File: config.mk
export PLATFORM = ihp-sg13g2
export DESIGN_NAME = sine_rom
export DESIGN_NICKNAME = d
export VERILOG_FILES = /design/src/rtl/sine_rom_pkg.sv /design/src/rtl/sine_rom.sv
export SDC_FILE = /design/constraint.sdc
export NUM_CORES = 1
export LEC_CHECK = 0
export BUFFER_PORTS_ARGS = -buffer_cell sg13g2_buf_1
export CAP_MARGIN = 20
export CORE_ASPECT_RATIO = 0.75
export CORE_UTILIZATION = 58
export CTS_BUF_LIST = sg13g2_buf_4
export CTS_CLUSTER_SIZE = 5
export DETAILED_ROUTE_END_ITERATION = 8
export PLACE_DENSITY_LB_ADDON = 0.15
export SLEW_MARGIN = 20
export SYNTH_ARGS = -nofsm -noshare
export SYNTH_HDL_FRONTEND = slang
export SYNTH_SLANG_ARGS = --single-unit
File: constraint.sdc
create_clock -name clock -period 1.5 [get_ports clock]
set_input_delay 0.075 -clock clock [delete_from_list [all_inputs] [get_ports clock]]
set_output_delay 0.075 -clock clock [all_outputs]
set_load 0.05 [all_outputs]
File: src/rtl/sine_rom_pkg.sv
// rtl/sine_rom_pkg.sv - shared constants and quarter-wave lookup for the sine ROM
package sine_rom_pkg;

    localparam int SINE_ADDR_W = 8;
    localparam int SINE_DATA_W = 8;
    localparam int SINE_DEPTH  = 256;

    localparam logic [SINE_DATA_W-1:0] SINE_MID = 8'd128;
    localparam logic [SINE_DATA_W-1:0] SINE_MAX = 8'd255;
    localparam logic [SINE_DATA_W-1:0] SINE_MIN = 8'd1;

    // Rising quarter, round(128 + 127*sin(2*pi*i/256)) for i = 0..64.
    function automatic logic [SINE_DATA_W-1:0] sine_quarter(input logic [6:0] idx);
        logic [SINE_DATA_W-1:0] v;
        case (idx)
            7'd0:  v = 8'd128;  7'd1:  v = 8'd131;  7'd2:  v = 8'd134;  7'd3:  v = 8'd137;
            7'd4:  v = 8'd140;  7'd5:  v = 8'd144;  7'd6:  v = 8'd147;  7'd7:  v = 8'd150;
            7'd8:  v = 8'd153;  7'd9:  v = 8'd156;  7'd10: v = 8'd159;  7'd11: v = 8'd162;
            7'd12: v = 8'd165;  7'd13: v = 8'd168;  7'd14: v = 8'd171;  7'd15: v = 8'd174;
            7'd16: v = 8'd177;  7'd17: v = 8'd179;  7'd18: v = 8'd182;  7'd19: v = 8'd185;
            7'd20: v = 8'd188;  7'd21: v = 8'd191;  7'd22: v = 8'd193;  7'd23: v = 8'd196;
            7'd24: v = 8'd199;  7'd25: v = 8'd201;  7'd26: v = 8'd204;  7'd27: v = 8'd206;
            7'd28: v = 8'd209;  7'd29: v = 8'd211;  7'd30: v = 8'd213;  7'd31: v = 8'd216;
            7'd32: v = 8'd218;  7'd33: v = 8'd220;  7'd34: v = 8'd222;  7'd35: v = 8'd224;
            7'd36: v = 8'd226;  7'd37: v = 8'd228;  7'd38: v = 8'd230;  7'd39: v = 8'd232;
            7'd40: v = 8'd234;  7'd41: v = 8'd235;  7'd42: v = 8'd237;  7'd43: v = 8'd239;
            7'd44: v = 8'd240;  7'd45: v = 8'd241;  7'd46: v = 8'd243;  7'd47: v = 8'd244;
            7'd48: v = 8'd245;  7'd49: v = 8'd246;  7'd50: v = 8'd248;  7'd51: v = 8'd249;
            7'd52: v = 8'd250;  7'd53: v = 8'd250;  7'd54: v = 8'd251;  7'd55: v = 8'd252;
            7'd56: v = 8'd253;  7'd57: v = 8'd253;  7'd58: v = 8'd254;  7'd59: v = 8'd254;
            7'd60: v = 8'd254;  7'd61: v = 8'd255;  7'd62: v = 8'd255;  7'd63: v = 8'd255;
            7'd64: v = 8'd255;
            default: v = SINE_MAX;
        endcase
        return v;
    endfunction

    // Mirror the quarter about phase 64, then negate about 256 for the lower half-cycle.
    function automatic logic [SINE_DATA_W-1:0] sine_lookup(input logic [SINE_ADDR_W-1:0] addr);
        logic [6:0]             phase;
        logic [6:0]             idx;
        logic [SINE_DATA_W-1:0] mag;
        phase = addr[6:0];
        idx   = (phase > 7'd64) ? (7'd0 - phase) : phase;
        mag   = sine_quarter(idx);
        return addr[7] ? (8'd0 - mag) : mag;
    endfunction

endpackage

File: src/rtl/sine_rom.sv
// rtl/sine_rom.sv - 256 x 8 offset-binary sine ROM with registered address
module sine_rom
    import sine_rom_pkg::*;
(
    input  logic                   clock,
    input  logic                   rst,
    input  logic [SINE_ADDR_W-1:0] address,
    output logic [SINE_DATA_W-1:0] q
);

    logic [SINE_ADDR_W-1:0] addr_q;

    // Clearing the address (not q) makes reset land on midscale without a separate output mux.
    always_ff @(posedge clock or negedge rst) begin
        if (!rst) begin
            addr_q <= '0;
        end else begin
            addr_q <= address;
        end
    end

    assign q = sine_lookup(addr_q);

endmodule

File: ihp-sg13g2_excerpts/config.mk
# Some lines of ihp-sg13g2/config.mk
# A value set with ?= is a default, which the design's own settings replace.
export DONT_USE_CELLS += \
sg13g2_lgcp_1 \
sg13g2_sighold \
sg13g2_slgcp_1 \
sg13g2_dfrbp_2
export CORE_MARGIN ?= 17.5
export PLACE_DENSITY ?= 0.65
export MIN_ROUTING_LAYER    ?= Metal2
export MAX_ROUTING_LAYER    ?= Metal5
File: ihp-sg13g2_excerpts/tech.lef
# Some lines of ihp-sg13g2/lef/sg13g2_tech.lef
LAYER Metal2
  TYPE ROUTING ;
  DIRECTION VERTICAL ;
  PITCH 0.48 ;
  WIDTH 0.20 ;
END Metal2
LAYER Metal3
  TYPE ROUTING ;
  DIRECTION HORIZONTAL ;
  PITCH 0.42 ;
  WIDTH 0.20 ;
END Metal3
LAYER Metal4
  TYPE ROUTING ;
  DIRECTION VERTICAL ;
  PITCH 0.48 ;
  WIDTH 0.20 ;
END Metal4
LAYER Metal5
  TYPE ROUTING ;
  DIRECTION HORIZONTAL ;
  PITCH 0.42 ;
  WIDTH 0.20 ;
END Metal5
# Some lines of ihp-sg13g2/lef/sg13g2_stdcell.lef
SITE CoreSite
  CLASS CORE ;
  SIZE 0.48 BY 3.78 ;
END CoreSite
File: ihp-sg13g2_excerpts/setRC.tcl
# Some lines of ihp-sg13g2/setRC.tcl
# kohm/um and pF/um, for estimates until the routed wires are extracted.
set_layer_rc -layer Metal2 -resistance 2.53519E-03 -capacitance 1.69121E-04
set_layer_rc -layer Metal3 -resistance 1.54329E-03 -capacitance 1.82832E-04
set_layer_rc -layer Metal4 -resistance 6.31424E-04 -capacitance 1.66454E-04
set_layer_rc -layer Metal5 -resistance 6.84051E-04 -capacitance 8.57431E-05
set_wire_rc -signal -resistance 2.07259E-03 -capacitance 1.73072E-04
set_wire_rc -clock -resistance 2.48603E-03 -capacitance 1.44812E-04
File: ihp-sg13g2_excerpts/cells.lib
/* Excerpt of the cell library that the flow read, with its values unchanged. It holds, for a
   selection of cell families, the type with the most total area after synthesis of the first run.
   It also covers part of the worst setup path after synthesis of the first run. Some of that path's
   arcs have their delay table, with only the index points near the path's slews and loads. Of an
   arc's conditions, only those that set its delay on the path are kept. Further tables are
   examples, with their first few index points only. Everything else is left out. */
/* ihp-sg13g2/lib/sg13g2_stdcell_typ_1p20V_25C.lib */
library (sg13g2_stdcell_typ_1p20V_25C) {
  delay_model : table_lookup;
  capacitive_load_unit (1,pf);
  leakage_power_unit : "1pW";
  time_unit : "1ns";
  voltage_unit : "1V";
  input_threshold_pct_fall : 50;
  input_threshold_pct_rise : 50;
  nom_temperature : 25;
  nom_voltage : 1.2;
  output_threshold_pct_fall : 50;
  output_threshold_pct_rise : 50;
  slew_lower_threshold_pct_fall : 20;
  slew_lower_threshold_pct_rise : 20;
  slew_upper_threshold_pct_fall : 80;
  slew_upper_threshold_pct_rise : 80;
  operating_conditions (sg13g2_stdcell_typ_1p20V_25C) {
    process : 1;
    temperature : 25;
    voltage : 1.2;
  }
  lu_table_template (TIMING_DELAY_7x7ds1) {
    variable_1 : input_net_transition;
    variable_2 : total_output_net_capacitance;
  }
  power_lut_template (passive_POWER_7x1ds1) {
    variable_1 : input_transition_time;
  }
  cell (sg13g2_a221oi_1) {
    area : 14.5152;
    cell_leakage_power : 157.856;
    pin (Y) {
      direction : "output";
      function : "!((A1*A2)+(B1*B2)+C1)";
    }
    pin (A1) {
      direction : "input";
      capacitance : 0.00296655;
      rise_capacitance : 0.00294125;
      fall_capacitance : 0.00299185;
    }
    pin (A2) {
      direction : "input";
      capacitance : 0.00300247;
      rise_capacitance : 0.00305076;
      fall_capacitance : 0.00295419;
    }
    pin (B1) {
      direction : "input";
      capacitance : 0.00292453;
      rise_capacitance : 0.00291621;
      fall_capacitance : 0.00293285;
    }
    pin (B2) {
      direction : "input";
      capacitance : 0.00302059;
      rise_capacitance : 0.00308525;
      fall_capacitance : 0.00295594;
    }
    pin (C1) {
      direction : "input";
      capacitance : 0.0028559;
      rise_capacitance : 0.00293337;
      fall_capacitance : 0.00277843;
    }
  }
  cell (sg13g2_dfrbpq_1) {
    area : 48.9888;
    cell_leakage_power : 510.516;
    pin (Q) {
      direction : "output";
      function : "IQ";
      timing () {
        related_pin : "CLK";
        timing_sense : non_unate;
        timing_type : rising_edge;
        cell_fall (TIMING_DELAY_7x7ds1) {
          index_1 ("0.0186, 0.0966");
          index_2 ("0.001, 0.0234");
          values ( \
            "0.154285, 0.209118", \
            "0.191894, 0.246853" \
          );
        }
      }
    }
    pin (CLK) {
      direction : "input";
      capacitance : 0.00276968;
      rise_capacitance : 0.00296935;
      fall_capacitance : 0.00253673;
      internal_power () {
        rise_power (passive_POWER_7x1ds1) {
          index_1 ("0.0186, 0.0966");
          values ( \
            "0.0110468, 0.0106605" \
          );
        }
      }
    }
    pin (D) {
      direction : "input";
      capacitance : 0.00141962;
      rise_capacitance : 0.00140953;
      fall_capacitance : 0.00142972;
    }
    pin (RESET_B) {
      direction : "input";
      capacitance : 0.00508666;
      rise_capacitance : 0.00509659;
      fall_capacitance : 0.00507838;
    }
    ff (IQ,IQN) {
      clear : "RESET_B'";
      clocked_on : "CLK";
      next_state : "D";
    }
  }
  cell (sg13g2_nand2_1) {
    area : 7.2576;
    pin (Y) {
      direction : "output";
      function : "!(A*B)";
      timing () {
        related_pin : "B";
        timing_sense : negative_unate;
        timing_type : combinational;
        cell_rise (TIMING_DELAY_7x7ds1) {
          index_1 ("0.174, 0.3294");
          index_2 ("0.001, 0.0234");
          values ( \
            "0.0659379, 0.1681", \
            "0.0840519, 0.222351" \
          );
        }
      }
    }
    pin (A) {
      direction : "input";
      capacitance : 0.00288593;
      rise_capacitance : 0.00292764;
      fall_capacitance : 0.00284422;
    }
    pin (B) {
      direction : "input";
      capacitance : 0.00297812;
      rise_capacitance : 0.00309603;
      fall_capacitance : 0.0028602;
    }
  }
  cell (sg13g2_nor2_1) {
    area : 7.2576;
    cell_leakage_power : 82.9235;
    pin (Y) {
      direction : "output";
      function : "!(A+B)";
    }
    pin (A) {
      direction : "input";
      capacitance : 0.00304068;
      rise_capacitance : 0.00301218;
      fall_capacitance : 0.00306918;
    }
    pin (B) {
      direction : "input";
      capacitance : 0.00291906;
      rise_capacitance : 0.00299277;
      fall_capacitance : 0.00284534;
    }
  }
  cell (sg13g2_o21ai_1) {
    area : 9.072;
    cell_leakage_power : 126.64;
    pin (Y) {
      direction : "output";
      function : "!((A1+A2)*B1)";
    }
    pin (A1) {
      direction : "input";
      capacitance : 0.00337155;
      rise_capacitance : 0.00346418;
      fall_capacitance : 0.00327892;
    }
    pin (A2) {
      direction : "input";
      capacitance : 0.0033406;
      rise_capacitance : 0.00352754;
      fall_capacitance : 0.00315366;
    }
    pin (B1) {
      direction : "input";
      capacitance : 0.00320963;
      rise_capacitance : 0.00329962;
      fall_capacitance : 0.00311964;
    }
  }
  cell (sg13g2_or4_1) {
    area : 14.5152;
    pin (X) {
      direction : "output";
      function : "(A+B+C+D)";
      timing () {
        related_pin : "A";
        timing_sense : positive_unate;
        timing_type : combinational;
        cell_fall (TIMING_DELAY_7x7ds1) {
          index_1 ("0.0186, 0.0966");
          index_2 ("0.001, 0.0234");
          values ( \
            "0.186325, 0.273292", \
            "0.21251, 0.299456" \
          );
        }
      }
    }
    pin (A) {
      direction : "input";
      capacitance : 0.00258785;
      rise_capacitance : 0.00260102;
      fall_capacitance : 0.00257468;
    }
    pin (B) {
      direction : "input";
      capacitance : 0.00249715;
      rise_capacitance : 0.00253225;
      fall_capacitance : 0.00246206;
    }
    pin (C) {
      direction : "input";
      capacitance : 0.00246439;
      rise_capacitance : 0.00251537;
      fall_capacitance : 0.00241342;
    }
    pin (D) {
      direction : "input";
      capacitance : 0.00238229;
      rise_capacitance : 0.00248657;
      fall_capacitance : 0.00227801;
    }
  }
  cell (sg13g2_xor2_1) {
    area : 14.5152;
    pin (X) {
      direction : "output";
      function : "(A^B)";
      timing () {
        related_pin : "B";
        timing_sense : positive_unate;
        timing_type : combinational;
        when : "!A";
        cell_rise (TIMING_DELAY_7x7ds1) {
          index_1 ("0.0186, 0.0966");
          index_2 ("0.039, 0.0648, 0.108");
          values ( \
            "0.292217, 0.440351, 0.688996", \
            "0.326459, 0.474968, 0.723575" \
          );
        }
      }
    }
    pin (A) {
      direction : "input";
      capacitance : 0.00574527;
      rise_capacitance : 0.00581365;
      fall_capacitance : 0.00567688;
    }
    pin (B) {
      direction : "input";
      capacitance : 0.00513561;
      rise_capacitance : 0.00521677;
      fall_capacitance : 0.00505445;
    }
  }
}
==> The excerpt's cells in the synthesized netlist of the first run <==
{ "synth_cells_by_type": {"columns": ["cell", "count", "total_area_um2"], "rows": [
  ["dfrbpq_1", 8, 391.9],
  ["o21ai_1", 38, 344.7],
  ["a221oi_1", 15, 217.7],
  ["nor2_1", 28, 203.2],
  ["nand2_1", 24, 174.2],
  ["xor2_1", 3, 43.5],
  ["or4_1", 1, 14.5],
  ["other types (25)", 169, 1819.4],
  ["all cells", 286, 3209.2]
]} }

==> Worst setup path after synthesis of the first run, arc by arc <==
Ideal clock, no wire load.
{ "synth_launch": {"path_kind": "register to output", "launch_clock_arrival_ns": 0.0000} }
{ "synth_arcs": {"columns": ["cell", "pins", "edge_in_out", "input_transition_ns", "fanout", "output_load_pF", "cell_delay_ns", "out_arrival_ns"], "rows": [
  ["dfrbpq_1", "CLK to Q", "rise to fall", 0.0000, 1, 0.0084, 0.1635, 0.1635],
  ["buf_8", "A to X", "fall to fall", 0.0358, 6, 0.0195, 0.0778, 0.2412],
  ["or4_1", "A to X", "fall to fall", 0.0235, 5, 0.0150, 0.2425, 0.4838],
  ["o21ai_1", "A2 to Y", "fall to rise", 0.0805, 2, 0.0082, 0.1339, 0.6176],
  ["xnor2_1", "B to Y", "rise to rise", 0.1225, 2, 0.0059, 0.1224, 0.7401],
  ["a21oi_1", "B1 to Y", "rise to fall", 0.0938, 1, 0.0030, 0.0502, 0.7902],
  ["a22oi_1", "A2 to Y", "fall to rise", 0.0585, 4, 0.0117, 0.1403, 0.9306],
  ["nand2_1", "A to Y", "rise to fall", 0.1382, 2, 0.0529, 0.3088, 1.2394],
  ["nand2_1", "B to Y", "fall to rise", 0.3065, 1, 0.0052, 0.1064, 1.3458],
  ["xor2_1", "B to X", "rise to rise", 0.0837, 1, 0.0500, 0.3841, 1.7299]
]} }
{ "synth_path_end": {"arrival_ns": 1.7299, "t_required_ns": 1.4250, "setup_slack_ns": -0.3049} }

==> impl_metrics.json, run 1 <==
{
  "status": "finished, violations left",
  "violations": "negative setup slack",
  "hold_viol": 0,
  "remaining_drc_errors": 0,
  "fin_nets": 446,
  "slowest_delay_ns": 0.23,
  "min_path_type": "input pin to asynchronous set/reset pin",
  "ir_drop_v": 0.00269,
  "portBuffers": 17,
  "synthCells": 286,
  "syn_area_per_cell_um2": 11.2,
  "cp_slowest_cell": "dfrbpq_2",
  "gr-usage-all-layers": 0.145,
  "post-route-period-util": 1.42,
  "first_pass_iters": 5,
  "via_per_inst": 7.81,
  "layout-drive-gt1-share": 0.177,
  "crit_path_start_kind": "register",
  "routabilityCongestion": 0.542,
  "clk_pin_slew_ns": 0.05,
  "seq_power_share": 0.268,
  "dpl.cell_count": 411,
  "largest_reg_flops": 8,
  "crit_buf_inv": 5,
  "yosysMostFrequentCell": "o21ai_1",
  "layout_setup_ws_ns": -0.631,
  "synth_top_area_share": 0.122,
  "pin_count": 18,
  "die-area_mm2": 0.0120,
  "drtIter0Drc": 585,
  "combPwrFrac": 0.603,
  "yosys-top-cells-area": "dfrbpq_1 12%, o21ai_1 11%, a221oi_1 6.8%",
  "yosysWarnings": 1,
  "syn-num-nets": 296,
  "die_w_um": 121,
  "antenna_left": 0,
  "clk_path_buf_depth": 2,
  "relSlewSlack": 0.866,
  "dp_hpwl_um": 7670,
  "ys_ff_latch": 8,
  "die_h_um": 99.4,
  "htree_levels": 1,
  "critical_path_class": "register to output port",
  "rsz0062_at_grt": "true",
  "initial_utilization": 0.621,
  "num_tap_cells": 0,
  "max_freq_mhz": 469,
  "largestRegisters": "addr_q x8",
  "detail_route.wl_per_cell_um": 32.9,
  "internal-power_mw": 0.679,
  "crit_fanout": 5,
  "nFillCells": 143,
  "cts.sinks": 8,
  "yosysSeqAreaShare": 0.122,
  "syn-cell-area_mm2": 0.00321,
  "num_antenna_cells": 0,
  "p_per_area_mw_per_mm2": 242,
  "crit_chain": "buf_2, or4_1, o21ai_1, xnor2_1, a21oi_1, a22oi_1, buf_2, buf_1, buf_1, a21oi_1, xnor2_1, buf_8",
  "area_delta_synth_final_pct": 47.5,
  "p_switching_mw": 0.469,
  "cts_root_buf": "buf_4",
  "p_leak_nw": 79.5,
  "rows": 16,
  "setup_viol": 8,
  "drt_wl_total_um": 14300,
  "core_area_mm2": 0.00517,
  "grt_max_degree": 9,
  "via_count": 3399,
  "yosys-top-cells-count": "38 x o21ai_1, 28 x nor2_1, 24 x nand2_1",
  "cts_tree": "built",
  "synth.distinct_cells": 32,
  "fin_crit_ns": 2.13,
  "antenna_found_initial": 0,
  "cp.depth": 12,
  "grt_first_pass_wirelength_um": 19200,
  "drv_fanout": 0,
  "cap_viol_max_count": 0,
  "yosysTopAreaCell": "dfrbpq_1",
  "overflow": 0,
  "ys.flop_type": "dfrbpq_1",
  "required_ns": 1.42,
  "top_register": "addr_q",
  "setup_tns_ns": -4.61,
  "cts_buffers": 3,
  "worst_pin_slew_ns": 0.336,
  "cpLargestDelayFamily": "buffers and inverters",
  "worstPathArrival_ns": 2.06,
  "layout.cells.non_filler": 435,
  "p_clk_frac": 0.128,
  "worstSetupStartpoint": "addr_q[0]",
  "power_switching_share": 0.408,
  "crit_path_end_kind": "output port",
  "maxSlewViolCount": 0,
  "first_global_vias": 2808
}
[path summary, 6_finish.rpt]
kind                       slack, ns        end
max                            -0.63       q[2]
min                             0.31  addr_q[2]
max in group asynchronous       1.15  addr_q[4]
min in group clock              0.34  addr_q[2]
[power by group through the flow]
stage	registers (mW)	logic (mW)	clock network, mW
2_1_floorplan	0.299	0.330	0
5_1_grt	0.309	0.720	0.154
6_report	0.308	0.693	0.147
3_5_place_dp	0.305	0.567	0
3_3_place_gp	0.305	0.551	0
4_1_cts	0.306	0.600	0.133
[layer usage]
layer | GRT usage | vias to the layer above | wire (um)
Metal1 | - | 1326 | -
Metal2 | 0.369 | 1419 | 5080
Metal3 | 0.190 | 559 | 5180
Metal4 | 0.0510 | 95 | 3610
Metal5 | 0.00154 | - | 432
[per-stage QoR]
stage / instance area (um^2) / utilization / setup slack, ns / power [mW] / hold WS [ns]
after floorplan: 3220 / - / -0.214 / 0.629 / 0.107
after global placement: 4280 / 0.828 / -0.176 / 0.856 / 0.159
after detailed placement: 4280 / 0.828 / -0.300 / 0.872 / 0.159
after CTS: 4590 / 0.888 / -0.350 / 1.04 / 0.000616
after global routing: 4730 / 0.916 / -0.696 / 1.18 / 0.324
final: 4730 / 0.916 / -0.631 / 1.15 / 0.311
[layout make-up]
| cell class | instances | area, um^2 | share of cell area |
|---|---|---|---|
| Timing Repair Buffer | 173 | 1800 | 0.380 |
| Clock buffer | 3 | 43.5 | 0.00920 |
| Multi-Input combinational cell | 241 | 2430 | 0.514 |
| Inverter | 9 | 49.0 | 0.0103 |
| Sequential cell | 8 | 401 | 0.0847 |
| Clock inverter | 1 | 5.44 | 0.00115 |
[placed cells by master (no fill, tap or decap), drive strengths merged]
cell type	netlist	final
a221oi	15	15
a21oi	18	18
or3	4	4
and3	2	2
buf	28	168
inv	9	10
mux2	3	3
nand4	3	3
xor2	3	3
nor3	9	9
dlygate4sd3	0	8
dfrbpq	8	8
or4	1	1
and2	7	7
nor2	28	28
xnor2	3	3
a21o	8	8
nand2b	16	16
o21ai	38	38
nand3	16	16
a22oi	13	13
nand3b	3	3
nand2	24	24
or2	7	7
nor4	5	5
nor2b	14	14
and4	1	1
[logic make-up after synthesis]
group	count (synthesis)	synth area share
flops	8	0.122
compound gates	92	0.302
buf+inv	37	0.143
mux	3	0.0170
simple gates	140	0.389
xor+xnor	6	0.0271
[what timing repair did]
item / CTS / global route
endpoints found under the hold margin: 7 / 1
pin swaps: 17 / 14
gates resized for setup: 23 / 15
hold buffers: 7 / 1
setup endpoints to repair: 8 / 8
setup buffers: 5 / 7
Note: power is estimated with default switching activity, not from simulation.
==> run 2: changes to the inputs <==
Settings changed: ABC_CLOCK_PERIOD_IN_PS from default to 1500, SETUP_SLACK_MARGIN from default to 0.5.
==> run 2 against run 1 <==
The run still ends with negative setup slack unresolved. Sequential power about the same. Core utilization rose by 1.5 points. Design area rose by 1.6%. Cell count is 0.69% higher. Total power rose by 0.89%. Worst hold slack better by 0.0033 ns. Maximum frequency fell by 2.0%. Critical path type unchanged. Critical endpoint is now q[7]. Largest cell class unchanged.
==> impl_metrics.json, run 2 (synthesized netlist as in run 1, its figures left out) <==
{
  "cts.sinks": 8,
  "detail_route.wl_per_cell_um": 33.7,
  "p_clk_frac": 0.123,
  "via_per_inst": 8.00,
  "cts_tree": "built",
  "cts_root_buf": "buf_4",
  "critical_path_class": "register to output port",
  "relSlewSlack": 0.860,
  "drt_wl_total_um": 14800,
  "seq_power_share": 0.266,
  "grt_max_degree": 9,
  "required_ns": 1.42,
  "pin_count": 18,
  "drtIter0Drc": 583,
  "p_leak_nw": 79.2,
  "max_freq_mhz": 460,
  "die_h_um": 99.4,
  "num_tap_cells": 0,
  "post-route-period-util": 1.45,
  "drv_fanout": 0,
  "largest_reg_flops": 8,
  "cts_buffers": 3,
  "min_path_type": "input pin to asynchronous set/reset pin",
  "remaining_drc_errors": 0,
  "highest_layer": "Metal5",
  "rsz0062_at_grt": "true",
  "die-area_mm2": 0.0120,
  "antenna_left": 0,
  "die_w_um": 121,
  "first_pass_iters": 5,
  "hold_viol": 0,
  "clk_pin_slew_ns": 0.04,
  "power_switching_share": 0.404,
  "violations": "negative setup slack",
  "antenna_found_initial": 0,
  "setup_tns_ns": -4.71,
  "wl_metal3_um": 5530,
  "gr-usage-all-layers": 0.145,
  "num_antenna_cells": 0,
  "dp_hpwl_um": 7850,
  "top_register": "addr_q",
  "via_count": 3506,
  "crit_path_start_kind": "register",
  "area_delta_synth_final_pct": 49.9,
  "fin_crit_ns": 2.17,
  "status": "finished, violations left",
  "worst_pin_slew_ns": 0.352,
  "post-route-util": 0.931,
  "initial_utilization": 0.621,
  "maxSlewViolCount": 0,
  "cap_viol_max_count": 0,
  "routabilityCongestion": 0.565,
  "layout-drive-gt1-share": 0.210,
  "p_per_area_mw_per_mm2": 241,
  "internal-power_mw": 0.690,
  "p_switching_mw": 0.468,
  "grt_first_pass_wirelength_um": 19400,
  "first_global_vias": 2922,
  "combPwrFrac": 0.611,
  "largestRegisters": "addr_q x8",
  "clk_path_buf_depth": 2,
  "ir_drop_v": 0.00246,
  "setup_viol": 8,
  "final_common_cell": "buf_1",
  "crit_path_end_kind": "output port",
  "wl_metal4_um": 3800,
  "worstPathArrival_ns": 2.10,
  "fin_nets": 449,
  "most-common-layout-cells": "103 x buf_1, 38 x o21ai_1, 36 x buf_2",
  "htree_levels": 1,
  "overflow": 0,
  "wl_metal2_um": 5100,
  "layout_setup_ws_ns": -0.674,
  "rows": 16,
  "portBuffers": 17,
  "core_area_mm2": 0.00517,
  "crit_fanout": 8
}
## run 2: cell types whose count changed in the layout (fill, tap and decap cells not counted), moves of 3 or more
cell,before,now
nand2b_2,3,0
buf_2,24,36
nand2b_1,13,16
buf_1,112,103
## run 2: power groups by stage
stage	Clock [mW]	Combinational, mW	Sequential, mW
floorplan	0	0.331	0.299
global placement	0	0.545	0.303
detailed placement	0	0.562	0.304
CTS	0.129	0.612	0.305
global route	0.149	0.731	0.308
finish	0.142	0.708	0.308
## run 2: path summary, 6_finish.rpt
check                      startpoint         to  slack [ns]  cells after the start
max in group asynchronous         rst  addr_q[4]        1.16                      1
min in group clock         address[2]  addr_q[2]        0.35                      2
min                               rst  addr_q[2]        0.31                      1
max                         addr_q[2]       q[7]       -0.67                     12
## run 2: critical path, stage by stage (launching register included)
cell,delay [ns]
dfrbpq_2,0.22
buf_2,0.15
nor2b_2,0.17
a221oi_1,0.18
o21ai_1,0.16
o21ai_1,0.11
a221oi_1,0.22
buf_1,0.13
buf_2,0.08
nand3_1,0.13
nor3_2,0.14
nand2b_1,0.13
buf_8,0.11
## run 2: final cells by class
type                    instances  area (um^2)
clock buffers                   3         43.5
fillers                       124          356
inverters                       9         49.0
flip-flops and latches          8          403
clock inverters                 1         5.44
multi-input cells             241         2450
repair buffers                176         1870
## run 2: what timing repair did
item | CTS | global route
endpoints found under the setup margin | 8 | 8
resized for setup | 40 | 17
hold buffers | 8 | 0
hold endpoints to repair | 8 | 0
setup buffers | 10 | 7
pin swaps | 24 | 15
## run 2: metrics by stage
stage | hold WS, ns | cell area, um^2 | instances | total power [mW] | setup WS [ns]
2_1_floorplan | 0.107 | 3220 | 286 | 0.629 | -0.208
3_3_place_gp | 0.158 | 4200 | 409 | 0.848 | -0.173
3_5_place_dp | 0.159 | 4200 | 409 | 0.865 | -0.273
4_1_cts | 0.264 | 4670 | 431 | 1.05 | -0.398
5_1_grt | 0.321 | 4810 | 438 | 1.19 | -0.723
6_report | 0.314 | 4810 | 438 | 1.16 | -0.674
## run 2: metal layers
metal	track usage	vias to the layer above
Metal4	0.0376	66
Metal3	0.206	588
Metal5	0.00494	-
Metal2	0.357	1515
Metal1	-	1337
